$ cat src/rtl/epsilon_pkg.sv
// ============================================================================
// epsilon_pkg : shared types and constants for the epsilon bitstream source
// Revision    : 1.0
// ============================================================================
`default_nettype none

package epsilon_pkg;

  typedef enum logic [1:0] {
    ST_IDLE = 2'd0,
    ST_LOAD = 2'd1,
    ST_RUN  = 2'd2,
    ST_DONE = 2'd3
  } state_t;

  localparam logic [1:0]  MODE_LFSR = 2'd0;
  localparam logic [1:0]  MODE_ZERO = 2'd1;
  localparam logic [1:0]  MODE_ONE  = 2'd2;
  localparam logic [1:0]  MODE_ALT  = 2'd3;

  localparam logic [15:0] LFSR_DEFAULT_SEED = 16'hACE1;

  // Fibonacci taps for x^16+x^14+x^13+x^11+1, shifting right
  localparam int unsigned LFSR_TAP_A = 0;
  localparam int unsigned LFSR_TAP_B = 2;
  localparam int unsigned LFSR_TAP_C = 3;
  localparam int unsigned LFSR_TAP_D = 5;

  function automatic logic lfsr_feedback(input logic [15:0] v);
    return v[LFSR_TAP_A] ^ v[LFSR_TAP_B] ^ v[LFSR_TAP_C] ^ v[LFSR_TAP_D];
  endfunction

endpackage

`default_nettype wire

$ cat src/rtl/epsilon_lfsr16.sv
// ============================================================================
// epsilon_lfsr16 : 16-bit right-shifting Fibonacci LFSR with load and advance
// Revision       : 1.0
// ============================================================================
`default_nettype none

module epsilon_lfsr16
  import epsilon_pkg::*;
(
  input  logic        clk,
  input  logic        rst,
  input  logic        load,
  input  logic [15:0] seed,
  input  logic        adv,
  output logic        bit_out
);

  logic [15:0] r_lfsr;

  always_ff @(posedge clk) begin
    if (rst) begin
      r_lfsr <= LFSR_DEFAULT_SEED;
    end else if (load) begin
      r_lfsr <= seed;
    end else if (adv) begin
      r_lfsr <= {lfsr_feedback(r_lfsr), r_lfsr[15:1]};
    end
  end

  assign bit_out = r_lfsr[0];

endmodule

`default_nettype wire

$ cat src/rtl/epsilon_stream_gen.sv
// ============================================================================
// epsilon_stream_gen : block-based test bitstream source with ones counting
// Revision           : 1.0
// ============================================================================
`default_nettype none

module epsilon_stream_gen
  import epsilon_pkg::*;
#(
  parameter int BLOCK_LEN = 128,
  parameter int CNT_W     = 8
) (
  input  logic             clk,
  input  logic             rst,
  input  logic             start,
  input  logic [1:0]       mode,
  input  logic [15:0]      seed,
  input  logic             ready,
  output logic             epsilon_rsc_dat,
  output logic             epsilon_vld,
  output logic             block_last,
  output logic             busy,
  output logic             done,
  output logic [CNT_W-1:0] ones_count
);

  localparam logic [CNT_W-1:0] c_LAST_IDX = CNT_W'(BLOCK_LEN - 1);

  state_t           r_state;
  state_t           w_next;
  logic [1:0]       r_mode;
  logic [15:0]      r_seed;
  logic [CNT_W-1:0] r_bitcnt;
  logic [CNT_W-1:0] r_ones;
  logic             r_alt;
  logic             w_lfsr_bit;
  logic             w_bit;
  logic             w_run;
  logic             w_xfer;
  logic             w_last;

  assign w_run  = (r_state == ST_RUN);
  assign w_xfer = w_run & ready;
  assign w_last = (r_bitcnt == c_LAST_IDX);

  always_comb begin
    w_bit = 1'b0;
    case (r_mode)
      MODE_LFSR: w_bit = w_lfsr_bit;
      MODE_ZERO: w_bit = 1'b0;
      MODE_ONE:  w_bit = 1'b1;
      MODE_ALT:  w_bit = r_alt;
      default:   w_bit = 1'b0;
    endcase
  end

  always_ff @(posedge clk) begin
    if (rst) begin
      r_state <= ST_IDLE;
    end else begin
      r_state <= w_next;
    end
  end

  always_comb begin
    w_next = r_state;
    case (r_state)
      ST_IDLE: if (start) w_next = ST_LOAD;
      ST_LOAD: w_next = ST_RUN;
      ST_RUN:  if (w_xfer && w_last) w_next = ST_DONE;
      ST_DONE: w_next = ST_IDLE;
      default: w_next = ST_IDLE;
    endcase
  end

  always_ff @(posedge clk) begin
    if (rst) begin
      r_mode   <= MODE_LFSR;
      r_seed   <= LFSR_DEFAULT_SEED;
      r_bitcnt <= '0;
      r_ones   <= '0;
      r_alt    <= 1'b1;
    end else begin
      if (r_state == ST_IDLE && start) begin
        r_mode <= mode;
        r_seed <= (seed == 16'h0000) ? LFSR_DEFAULT_SEED : seed;
      end
      if (r_state == ST_LOAD) begin
        r_bitcnt <= '0;
        r_ones   <= '0;
        r_alt    <= 1'b1;
      end else if (w_xfer) begin
        r_bitcnt <= r_bitcnt + 1'b1;
        r_ones   <= r_ones + CNT_W'(w_bit);
        r_alt    <= ~r_alt;
      end
    end
  end

  epsilon_lfsr16 u_lfsr (
    .clk     (clk),
    .rst     (rst),
    .load    (r_state == ST_LOAD),
    .seed    (r_seed),
    .adv     (w_xfer && (r_mode == MODE_LFSR)),
    .bit_out (w_lfsr_bit)
  );

  // Outputs decode registered state only; ready/start never reach them.
  assign epsilon_vld     = w_run;
  assign epsilon_rsc_dat = w_run & w_bit;
  assign block_last      = w_run & w_last;
  assign busy            = (r_state != ST_IDLE);
  assign done            = (r_state == ST_DONE);
  assign ones_count      = r_ones;

endmodule

`default_nettype wire

$ cat config.mk
export PLATFORM = ihp-sg13g2
export DESIGN_NAME = epsilon_stream_gen
export DESIGN_NICKNAME = d
export VERILOG_FILES = /design/src/rtl/epsilon_pkg.sv /design/src/rtl/epsilon_lfsr16.sv /design/src/rtl/epsilon_stream_gen.sv
export SDC_FILE = /design/constraint.sdc
export NUM_CORES = 1
export LEC_CHECK = 0
export ABC_AREA = 0
export BUFFER_PORTS_ARGS = -buffer_cell sg13g2_buf_4
export CAP_MARGIN = 10
export CORE_UTILIZATION = 59
export CTS_BUF_LIST = sg13g2_buf_4 sg13g2_buf_8
export CTS_CLUSTER_DIAMETER = 30
export DETAILED_ROUTE_END_ITERATION = 6
export PLACE_DENSITY = 0.86
export SYNTH_ARGS = -nofsm -noshare
export SYNTH_HDL_FRONTEND = slang
export SYNTH_SLANG_ARGS = --single-unit
$ cat constraint.sdc
create_clock -name clk -period 1.1 [get_ports clk]
set_input_delay 0.22 -clock clk [delete_from_list [all_inputs] [get_ports clk]]
set_output_delay 0.22 -clock clk [all_outputs]
set_load 0.02 [all_outputs]
# Yosys cells after proc, flatten, opt, wreduce, memory -nomap -nowiden
# Index checks and enable logic that the tools add are counted.
op_classes:
  n_addsub: 2
  n_eq_ne: 9
  muxes: 7
  n_bitwise: 7
  reduce_logical: 10
ops:
  columns: ["cell", "n"]
  rows:
  - ["$mux W16", 3]
  - ["$logic_not A16 Y1", 1]
  - ["$add A8 B1 Y8", 1]
  - ["$add A8 B1 Y8 const B", 1]
  - ["$eq A2 B2 Y1 const B", 4]
  - ["$eq A8 B7 Y1 const B", 1]
  - ["$pmux W2 S4", 1]
  - ["$eq A2 B1 Y1 const B", 2]
  - ["$logic_not A2 Y1", 2]
  - ["$mux W2", 2]
  - ["$pmux W1 S4", 1]
  - ["$reduce_bool A2 Y1", 2]
  - ["$and A1 B1 Y1", 3]
  - ["$logic_and A1 B1 Y1", 3]
  - ["$xor A1 B1 Y1", 3]
  - ["$ne A2 B1 Y1 const B", 1]
  - ["$ne A2 B2 Y1 const B", 1]
  - ["$reduce_and A2 Y1", 1]
  - ["$reduce_or A2 Y1", 1]
  - ["$not A1 Y1", 1]
totals:
  ff_bits: 53
  in_bits: 22
  out_inout_bits: 13
  word_cells: 42

# Longest topological paths before layout
# Gate-level depths: netlist of the first run.
logic_depth:
  depth_word: 5
  ltp_mapped: 6
  depth_no_buf: 5

# By module
# Synthesis of the first run repeated with hierarchy kept, for this count alone.
unflattened:
  cells_unflattened: 292
  hier_area_um2: 5113.0
modules_own_cells:
  columns: ["mod", "n_inst", "cells_each", "area_each_um2", "seq_area_each_um2"]
  rows:
  - ["epsilon_stream_gen", 1, 199, 3325.8, 1812.6]
  - ["epsilon_lfsr16", 1, 93, 1787.2, 783.8]

# Worst setup path before layout of the first run
# No wires, ideal clock.
synth_path:
  path_kind: "reg2reg"
  start: "register r_state[0]"
  end: "register r_ones[7] (netlist: ones_count[7])"
  setup_time_ns: 0.122
  t_arrival_ns: 0.895
  required_time_ns: 0.978
  path_slack_ns: 0.084
  path_stages_with_launch: 7
  path_buffers: 1
  period_less_slack_ns: 1.016
  cell_sequence: "dfrbpq_1 -> nand2b_2 -> inv_4 -> nand3_1 -> buf_4 -> nor4_2 -> mux2_1"
synth_via:
  elab_chain_len: 2
  elab_cells_between_ends: 4
  classes_between: "eq/ne: 2; bitwise: 1; reduce/logical: 1"
synth_rtl:
  columns: ["item", "line", "text"]
  rows:
  - ["start: declaration", "epsilon_stream_gen.sv:29", "state_t r_state;"]
  - ["start signal: assignment", "epsilon_stream_gen.sv:61", "r_state <= w_next;"]
  - ["$eq A2 B2 Y1", "epsilon_stream_gen.sv:42", "assign w_run = (r_state == ST_RUN);"]
  - ["via epsilon_vld", "epsilon_stream_gen.sv:20", "output logic epsilon_vld,"]
  - ["$and A1 B1 Y1", "epsilon_stream_gen.sv:43", "assign w_xfer = w_run & ready;"]
  - ["end signal: assignment", "epsilon_stream_gen.sv:94", "r_ones <= r_ones + CNT_W'(w_bit);"]
  - ["end: declaration", "epsilon_stream_gen.sv:34", "logic [CNT_W-1:0] r_ones;"]
# The timed path passes the listed nets, and every way through them passes these cells.
# A chain may end at the register's enable or synchronous reset.

# Worst setup path in the final report of the first run
layout_path:
  start: "register r_bitcnt[2]"
  end: "output block_last"
layout_via:
  elab_chain_len: 2
layout_rtl:
  columns: ["item", "line", "text"]
  rows:
  - ["start: declaration", "epsilon_stream_gen.sv:33", "logic [CNT_W-1:0] r_bitcnt;"]
  - ["start signal: assignment", "epsilon_stream_gen.sv:93", "r_bitcnt <= r_bitcnt + 1'b1;"]
  - ["$eq A8 B7 Y1", "epsilon_stream_gen.sv:44", "assign w_last = (r_bitcnt == c_LAST_IDX);"]
  - ["$and A1 B1 Y1", "epsilon_stream_gen.sv:112", "assign block_last = w_run & w_last;"]
  - ["end: declaration", "epsilon_stream_gen.sv:21", "output logic block_last,"]
# No other way between the ends.

==> summary.md, run 1 <==
| Metric | Value |
|---|---|
| Post-synth top area cell | `dfrbpq_1` |
| Die X-Extent | `126 um` |
| ANT cells | `0` |
| WHS | `0.162 ns` |
| Area grow syn2layout | `27.8%` |
| Final setup violation count | `1` |
| Setup TNS | `-0.0990 ns` |
| Fin Clk Skew | `0.00618 ns` |
| Most frequent cells after synthesis | `53 x dfrbpq_1, 42 x nor2_1, 26 x nand2_1` |
| Req. time, crit path | `0.88 ns` |
| Clock buffer count from CTS | `9` |
| CP Class | `flop to output pin` |
| Max-cap violation count | `0` |
| Switching pwr | `656 uW` |
| Clock-pin slew on the worst setup and hold paths | `0.05 ns` |
| Slew @ Worst Pin | `0.228 ns` |
| Share of post-route cells with drive strength above 1 | `0.197` |
| Status | `finished, violations left` |
| FILL cells | `333` |
| Compound-Gate Fraction of Synth Area | `0.0981` |
| Detail Placement HPWL | `6620 um` |
| Die ar. | `15,800 um^2` |
| Hold path cells | `3` |
| CP Max Fanout | `2` |
| Largest family of logic cells by synthesized area | `simple AND/OR/NAND/NOR gates` |
| # IOs | `35` |
| Max Root-Sink Buffers | `2` |
| Data arrival, critical path | `0.98 ns` |
| First-pass GRT wire length | `13,600 um` |
| Tap cells | `0` |
| Simple-gate share of the synthesized area | `0.256` |
| Relative slew slack | `0.909` |
| Worst Setup End Kind | `output pin` |
| GRT Resource Usage Total | `0.0775` |
| Clk pwr share | `0.185` |
| Fmax | `834 MHz` |
| Tcrit/Tclk final | `1.09` |
| Nets | `432` |
| Largest net degree at the start of global routing | `9` |
| Most common cell in the netlist | `dfrbpq_1` |
| Initial Util | `0.617` |
| Switching share of total power | `0.172` |
| Initial antenna violation count | `0` |
| Hold WC Path Type | `input pin to flop` |
| Max-fanout violation count | `0` |
| Final worst slack | `-0.0990 ns` |
| Worst IR Drop VDD | `3.07 mV` |
| CTS tree | `done` |
| Core footprint | `7850 um^2` |
| DR pass1 iterations | `4` |
| Reg2reg path depth | `6` |
| Register area share after synthesis | `0.536` |
| Remaining global-route overflow | `0` |
| Power Internal | `3150 uW` |
| Die height | `126 um` |
| Top post-synthesis cells by area | `dfrbpq_1 54%, nor2_1 6.3%, nand2_1 3.9%, nor4_1 2.9%, a21oi_1 2.6%` |
| Std cell rows | `23` |
| Syn Std Cell Area | `4840 um^2` |
| Fin. Hold Viols | `0` |
| Ys flop type | `dfrbpq_1` |
| H-tree depth | `3` |
| RePlAce Congestion | `0.474` |
| Non-filler cells, final | `411` |
| Post-Synthesis Cells | `283` |
| Mux cell area share after synthesis | `0.0187` |
| Post-Place Cells | `384` |
| #FFs+latches synth | `53` |
| Post-synthesis xor/xnor area fraction | `0.0360` |
| Flop pwr share | `0.711` |
| Total power | `3810 uW` |
| Post-Route WL | `8690 um` |
| Worst skew pair latency | `0.23 ns` |
| Synth top area share | `0.536` |
| YS warnings | `1` |
| Synth Area per Inst | `17.1 um^2` |
| Clk sinks | `53` |
| Place WS | `-0.0230 ns` |
| Max Slew Vio Count | `0` |
| RSZ-0062 raised after global routing | `yes` |
| Setup crit start kind | `flop` |
| Final Critical Period | `1.20 ns` |
| Violated checks | `negative setup slack` |
| Post-route DRC | `0` |
| Pwr dens | `615 nW/um^2` |
| Port bufs | `34` |
| Synth unique cells | `32` |
| Comb power frac | `0.104` |
| Antenna Nets Post-Route | `0` |
| R2R Setup Slk | `0.05 ns` |
| Vias/cell | `5.50` |
| Via total after detailed routing | `2,259` |
| Vias in the first global route | `2,260` |
| Starting DRT DRC Count | `186` |
| Clock Root Buffer | `buf_4` |
| Leakage | `0.141 uW` |
| DR WL/cell | `21.1 um` |
[flip-flops by register name, summed over array words and instances, names as in the netlist]
register / flops
r_mode: 2
ones_count: 8
r_bitcnt: 8
r_state: 2
r_alt: 1
r_seed: 16
u_lfsr.r_lfsr: 16
[timing repair]
action,4_1_cts,5_1_grt
endpoints found under the hold margin,0,0
resized for setup,7,19
pin swaps,3,7
hold buffers,0,0
endpoints found under the setup margin,10,40
setup buffers,6,9
[path summary, 6_finish.rpt]
check,startpoint,to
min,seed[12],r_seed[12]
max reg2reg,r_bitcnt[2],r_bitcnt[7]
min reg2reg,r_seed[3],r_seed[3]
max,r_bitcnt[2],block_last
[kinds of logic (layout without fill, tap and decap cells)]
group / count (synthesis) / count (layout)
AND/OR/NAND/NOR: 135 / 135
flip-flops: 53 / 53
AO/OA/AOI/OAI: 44 / 44
buffers and inverters: 33 / 109
XOR/XNOR: 12 / 12
multiplexers: 5 / 5
other: 1 / 53
[power by group through the flow]
stage	combinational, uW	clock, uW	sequential [uW]
after global placement	342	0	2730
after detailed placement	351	0	2740
after global routing	439	814	2710
after CTS	360	731	2700
final	396	706	2710
after floorplan	230	0	2720
[worst max-delay path: stages, from the launching register on]
cell,delay [ns]
dfrbpq_2,0.20
nand3_1,0.14
nor4_2,0.19
and2_1,0.14
buf_8,0.08
[layer usage]
layer   track usage  wire [um]  up-vias
Metal4      0.00362        587        0
Metal3        0.108       3350       77
Metal5            0          0        -
Metal2        0.212       4750      969
Metal1            -          -     1213
[cells in the final DEF (no fill, tap or decap), drive strengths merged, types with 3 or more instances in the layout]
| master | count |
|---|---|
| buf | 90 |
| tiehi | 53 |
| dfrbpq | 53 |
| nor2 | 43 |
| nand2 | 26 |
| inv | 19 |
| nor4 | 17 |
| a21oi | 14 |
| o21ai | 12 |
| nand2b | 12 |
| nand3b | 9 |
| and2 | 8 |
| a221oi | 8 |
| a21o | 8 |
| xnor2 | 7 |
| nor3 | 6 |
| xor2 | 5 |
| mux2 | 5 |
| nand4 | 4 |
| nand3 | 3 |
| or3 | 3 |
| or2 | 3 |
[stage by stage]
stage                     area [um^2]  utilization
after floorplan                  5220            -
after global routing             6190        0.789
after CTS                        6030        0.769
after detailed placement         5810        0.740
after global placement           5810        0.740
final                            6190        0.789
[area by class of cell]
type	instances	area, um^2	area share
sequential	53	2610	0.422
inverter	16	92.5	0.0150
clock buffer	9	131	0.0211
tie	53	385	0.0622
timing repair buffer	81	905	0.146
multi-input combinational	196	2050	0.331
clock inverter	3	16.3	0.00264
Note: power is estimated with default switching activity, not from simulation.
==> run 2: changes to the inputs <==
- CORE_UTILIZATION: 59 -> 63
- HOLD_SLACK_MARGIN: unset -> 0.12
- PLACE_DENSITY: 0.86 -> 0.91
- clock period: 1.1 -> 1.5 ns (I/O delays scaled with it)
==> run 2 against run 1 <==
The flow now finishes without violations. Sequential share of layout area is 2.2 points higher. Global-route usage decreased by 0.30 points. Critical endpoint unchanged. Count of clock-buffer cells in the layout stayed put. Critical path type unchanged. Non-clock buffer count shrank 26. Flip-flop and latch count stayed put. Final cell count down 6.3%.
==> summary.md, run 2 (synthesized netlist as in run 1, its figures left out) <==
| Metric | Value |
|---|---|
| Final Critical Period | `1.34 ns` |
| CP Max Fanout | `4` |
| Setup TNS | `0 ns` |
| Worst IR Drop VDD | `4.67 mV` |
| Leakage | `0.125 uW` |
| CTS Hold Bufs | `0` |
| Slowest library cell on the worst path | `dfrbpq_1` |
| FILL cells | `289` |
| Initial Util | `0.667` |
| CTS tree | `done` |
| Worst reg2reg path endpoint | `u_lfsr.r_lfsr[4]` |
| Die ar. | `15,100 um^2` |
| Data arrival, critical path | `1.04 ns` |
| Vias/cell | `5.48` |
| Top routing layer used | `Metal4` |
| H-tree depth | `3` |
| Area grow syn2layout | `20.9%` |
| Final worst slack | `0.163 ns` |
| Metal4 routed WL | `279 um` |
| CP Class | `flop to output pin` |
| Pwr dens | `469 nW/um^2` |
| Core footprint | `7260 um^2` |
| Total power | `2750 uW` |
| Hold Path Origin | `rst` |
| Clock-pin slew on the worst setup and hold paths | `0.05 ns` |
| Top delay family on crit path | `simple AND/OR/NAND/NOR gates` |
| Place WS | `0.134 ns` |
| Std cell rows | `22` |
| Tcrit/Tclk final | `0.891` |
| DR pass1 iterations | `4` |
| CP cell instances | `nand3_1 -> nor4_2 -> and2_1 -> buf_4` |
| Hold Crit Endpoint | `r_state[1]` |
| Die X-Extent | `123 um` |
| Worst Setup End Kind | `output pin` |
| Metal3 wire length | `3180 um` |
| DR WL/cell | `20.5 um` |
| Nets | `406` |
| Tap cells | `0` |
| Detail Placement HPWL | `6250 um` |
| Metal2 wire length | `4440 um` |
| Reg2Reg Launch Point | `r_state[0]` |
| Hold WC Path Type | `input pin to flop` |
| Req. time, crit path | `1.20 ns` |
| Max Slew Vio Count | `0` |
| Clock buffer count from CTS | `9` |
| R2R Setup Slk | `0.17 ns` |
| GRT Resource Usage Total | `0.0745` |
| First-pass GRT wire length | `13,100 um` |
| Largest regs | `r_seed: 16 flops, u_lfsr.r_lfsr: 16 flops` |
| # IOs | `35` |
| Hold path cells | `2` |
| Fin Clk Skew | `0.00560 ns` |
| Vias in the first global route | `2,179` |
| Starting DRT DRC Count | `84` |
| Max Root-Sink Buffers | `2` |
| Max-fanout violation count | `0` |
| Antenna Nets Post-Route | `0` |
| Port bufs | `34` |
| Final setup violation count | `0` |
| Largest net degree at the start of global routing | `9` |
| Slew @ Worst Pin | `0.312 ns` |
| Max-cap violation count | `0` |
| Clk sinks | `53` |
| RePlAce Congestion | `0.496` |
| Remaining global-route overflow | `0` |
| RSZ-0062 raised after global routing | `no` |
| Reg2reg path depth | `6` |
| Status | `complete, no violations` |
| Clock Root Buffer | `buf_4` |
| Slowest stage delay, CP | `0.23 ns` |
| Share of post-route cells with drive strength above 1 | `0.140` |
| ANT cells | `0` |
| Post-route DRC | `0` |
| Fin. Hold Viols | `0` |
| Buf+Inv Stages, Crit Path | `1` |
| Die height | `123 um` |
| Setup crit start kind | `flop` |
| Fmax | `748 MHz` |
| Commonest cells after routing, fill and taps aside | `53 x dfrbpq_1, 53 x tiehi, 43 x buf_4` |
| Post-Route WL | `7900 um` |
| Relative slew slack | `0.876` |
| Via total after detailed routing | `2,109` |
| Worst skew pair latency | `0.23 ns` |
| Initial antenna violation count | `0` |
## run 2: how the worst max path moves through the flow
stage	slack (ns)	start	to	cells after the start
CTS	0.06	r_bitcnt[0]	block_last	4
finish	0.16	r_bitcnt[0]	block_last	4
global route	0.06	r_state[0]	u_lfsr.r_lfsr[8]	6
floorplan	0.45	r_bitcnt[0]	block_last	3
global placement	0.23	ready	u_lfsr.r_lfsr[14]	7
detailed placement	0.13	ready	u_lfsr.r_lfsr[8]	7
## run 2: worst reg2reg max path, delay by kind of cell, from the launching register on
family,cells,stage delay (ns)
and+or+nand+nor,4,0.57
buffers and inverters,2,0.35
DFF,1,0.26
## run 2: what timing repair did
action                                  in CTS  in global routing
endpoints found under the setup margin       1                  1
resized for setup                            1                  0
pin swaps                                    0                  1
setup buffers                                0                  1
## run 2: final cells by class
type                    instances  area, um^2  area share
multi-input cells             196        1990       0.340
clock inverters                 3        16.3     0.00279
tie cells                      53         385      0.0657
clock buffers                   9         131      0.0223
repair buffers                 55         648       0.111
inverters                      16        92.5      0.0158
flip-flops and latches         53        2600       0.443
## run 2: per-layer routing
layer   up-vias  global-route usage
Metal1     1154                   -
Metal2      896               0.202
Metal3       59               0.108
Metal4        0                   0
Metal5        -                   0
## run 2: through the flow
stage               utilization  area (um^2)  std cells  hold WS [ns]
global route              0.806         5860        385         0.175
global placement          0.784         5690        372         0.290
detailed placement        0.784         5690        372         0.294
finish                    0.806         5860        385         0.204
CTS                       0.805         5850        384         0.195
floorplan                     -         5220        335         0.277
## run 2: report_power, final
part / internal (uW) / switching [uW]
Combinational: 106 / 144
Clock: 227 / 288
Sequential: 1950 / 32.8
Total: 2290 / 464
==> run 3: changes to the inputs <==
- CORE_MARGIN: unset -> 18
==> run 3 against run 2 <==
Routed wire length is 5.0% higher. First-iteration DRC count is 58% higher. Worst setup slack worse by 0.022 ns. Final area is 0.12% higher. Sequential share of layout area is 0.055 points lower. Largest cell class unchanged. Critical path type unchanged. Register-to-register slack better by 0.06 ns. Largest power group unchanged. Final cell count is 0.26% higher.
==> summary.md, run 3 (synthesized netlist as in run 1, its figures left out) <==
| Metric | Value |
|---|---|
| Status | `complete, no violations` |
| Worst Setup End Kind | `output pin` |
| Setup TNS | `0 ns` |
| Worst skew pair latency | `0.23 ns` |
| Post-Place Cells | `373` |
| Slowest stage delay, CP | `0.22 ns` |
| CP Max Fanout | `4` |
| Worst IR Drop VDD | `13.2 mV` |
| Tap cells | `0` |
| RePlAce Congestion | `0.484` |
| ANT cells | `0` |
| Final core utilization | `0.807` |
| Relative slew slack | `0.838` |
| Pwr dens | `469 nW/um^2` |
| Max-cap violation count | `0` |
| Final Critical Period | `1.36 ns` |
| Clock-pin slew on the worst setup and hold paths | `0.05 ns` |
| DR WL/cell | `21.5 um` |
| Final setup violation count | `0` |
| Largest regs | `r_seed: 16 flops, u_lfsr.r_lfsr: 16 flops` |
| Place WS | `0.187 ns` |
| Final worst slack | `0.141 ns` |
| Slowest library cell on the worst path | `dfrbpq_1` |
| DR pass1 iterations | `4` |
| Metal3 wire length | `3220 um` |
| Clock Root Buffer | `buf_4` |
| Die X-Extent | `124 um` |
| Via total after detailed routing | `2,164` |
| Clk sinks | `53` |
| Non-filler cells, final | `386` |
| RSZ-0062 raised after global routing | `no` |
| Initial antenna violation count | `0` |
| Leakage | `0.121 uW` |
| Req. time, crit path | `1.20 ns` |
| Fin Clk Skew | `0.00394 ns` |
| Post-DP Area | `5700 um^2` |
| Slew @ Worst Pin | `0.406 ns` |
| Tcrit/Tclk final | `0.906` |
| Port bufs | `34` |
| Top delay family on crit path | `simple AND/OR/NAND/NOR gates` |
| Clock buffer count from CTS | `9` |
| Die height | `124 um` |
| Max-fanout violation count | `0` |
| First-pass GRT wire length | `13,300 um` |
| CTS tree | `done` |
| Fmax | `736 MHz` |
| Antenna Nets Post-Route | `0` |
| Metal4 routed WL | `211 um` |
| Setup crit start kind | `flop` |
| Vias/cell | `5.61` |
| CP cell instances | `nand3_1 -> nor4_2 -> and2_1 -> buf_4` |
| GRT Resource Usage Total | `0.0761` |
| Largest net degree at the start of global routing | `9` |
| Vias in the first global route | `2,170` |
| Hold WC Path Type | `input pin to flop` |
| Data arrival, critical path | `1.06 ns` |
| Detail Placement HPWL | `6600 um` |
| Fin. Hold Viols | `0` |
| Max Slew Vio Count | `0` |
| Initial Util | `0.667` |
| Metal2 wire length | `4860 um` |
| # IOs | `35` |
| Buf+Inv Stages, Crit Path | `1` |
| Post-route cell area | `5870 um^2` |
| Die ar. | `15,300 um^2` |
| Share of post-route cells with drive strength above 1 | `0.140` |
| Remaining global-route overflow | `0` |
| H-tree depth | `3` |
| Std cell rows | `22` |
| Max Root-Sink Buffers | `2` |
| Post-route DRC | `0` |
| Starting DRT DRC Count | `133` |
| Post-Route WL | `8290 um` |
| Commonest cells after routing, fill and taps aside | `53 x dfrbpq_1, 53 x tiehi, 43 x buf_4` |
| Core footprint | `7260 um^2` |
| Area grow syn2layout | `21.1%` |
| Nets | `407` |
| CP Class | `flop to output pin` |
[run 3: changes by cell type in the layout (fill, tap and decap cells not counted)]
cell and delta:
buf_1 +1
[run 3: what timing repair did]
item	4_1_cts	5_1_grt
hold buffers	0	0
gates resized for setup	0	1
endpoints found under the setup margin	1	1
pin swaps	1	0
setup buffers	1	0
cloned	0	0
[run 3: through the flow]
stage	power, uW	hold slack [ns]
after floorplan	2170	0.277
after global placement	2240	0.288
after detailed placement	2260	0.291
after CTS	2760	0.222
after global routing	2850	0.210
final	2750	0.228
[run 3: final cells by class]
type	instances	area (um^2)
clock buffer	9	131
clock inverter	3	16.3
fill	296	1400
inverter	16	92.5
multi-input combinational	196	1990
sequential	53	2600
tie	53	385
timing repair buffer	56	655
[run 3: final timing paths]
path / to / slack [ns] / from / cells after the start
worst min register to register: r_seed[14] / 0.30 / r_seed[14] / 2
worst max register to register: u_lfsr.r_lfsr[14] / 0.23 / r_state[1] / 5
worst max-delay path: block_last / 0.14 / r_bitcnt[0] / 4
worst min-delay path: r_state[1] / 0.23 / rst / 2
[run 3: report_power, final]
| part | switching, uW | internal [uW] |
|---|---|---|
| registers | 34.6 | 1950 |
| logic | 144 | 107 |
| clock network | 288 | 227 |
[run 3: layer usage]
metal | global-route usage | part of all wire
Metal2 | 0.217 | 0.59
Metal5 | 0 | 0
Metal4 | 0 | 0.025
Metal3 | 0.102 | 0.39
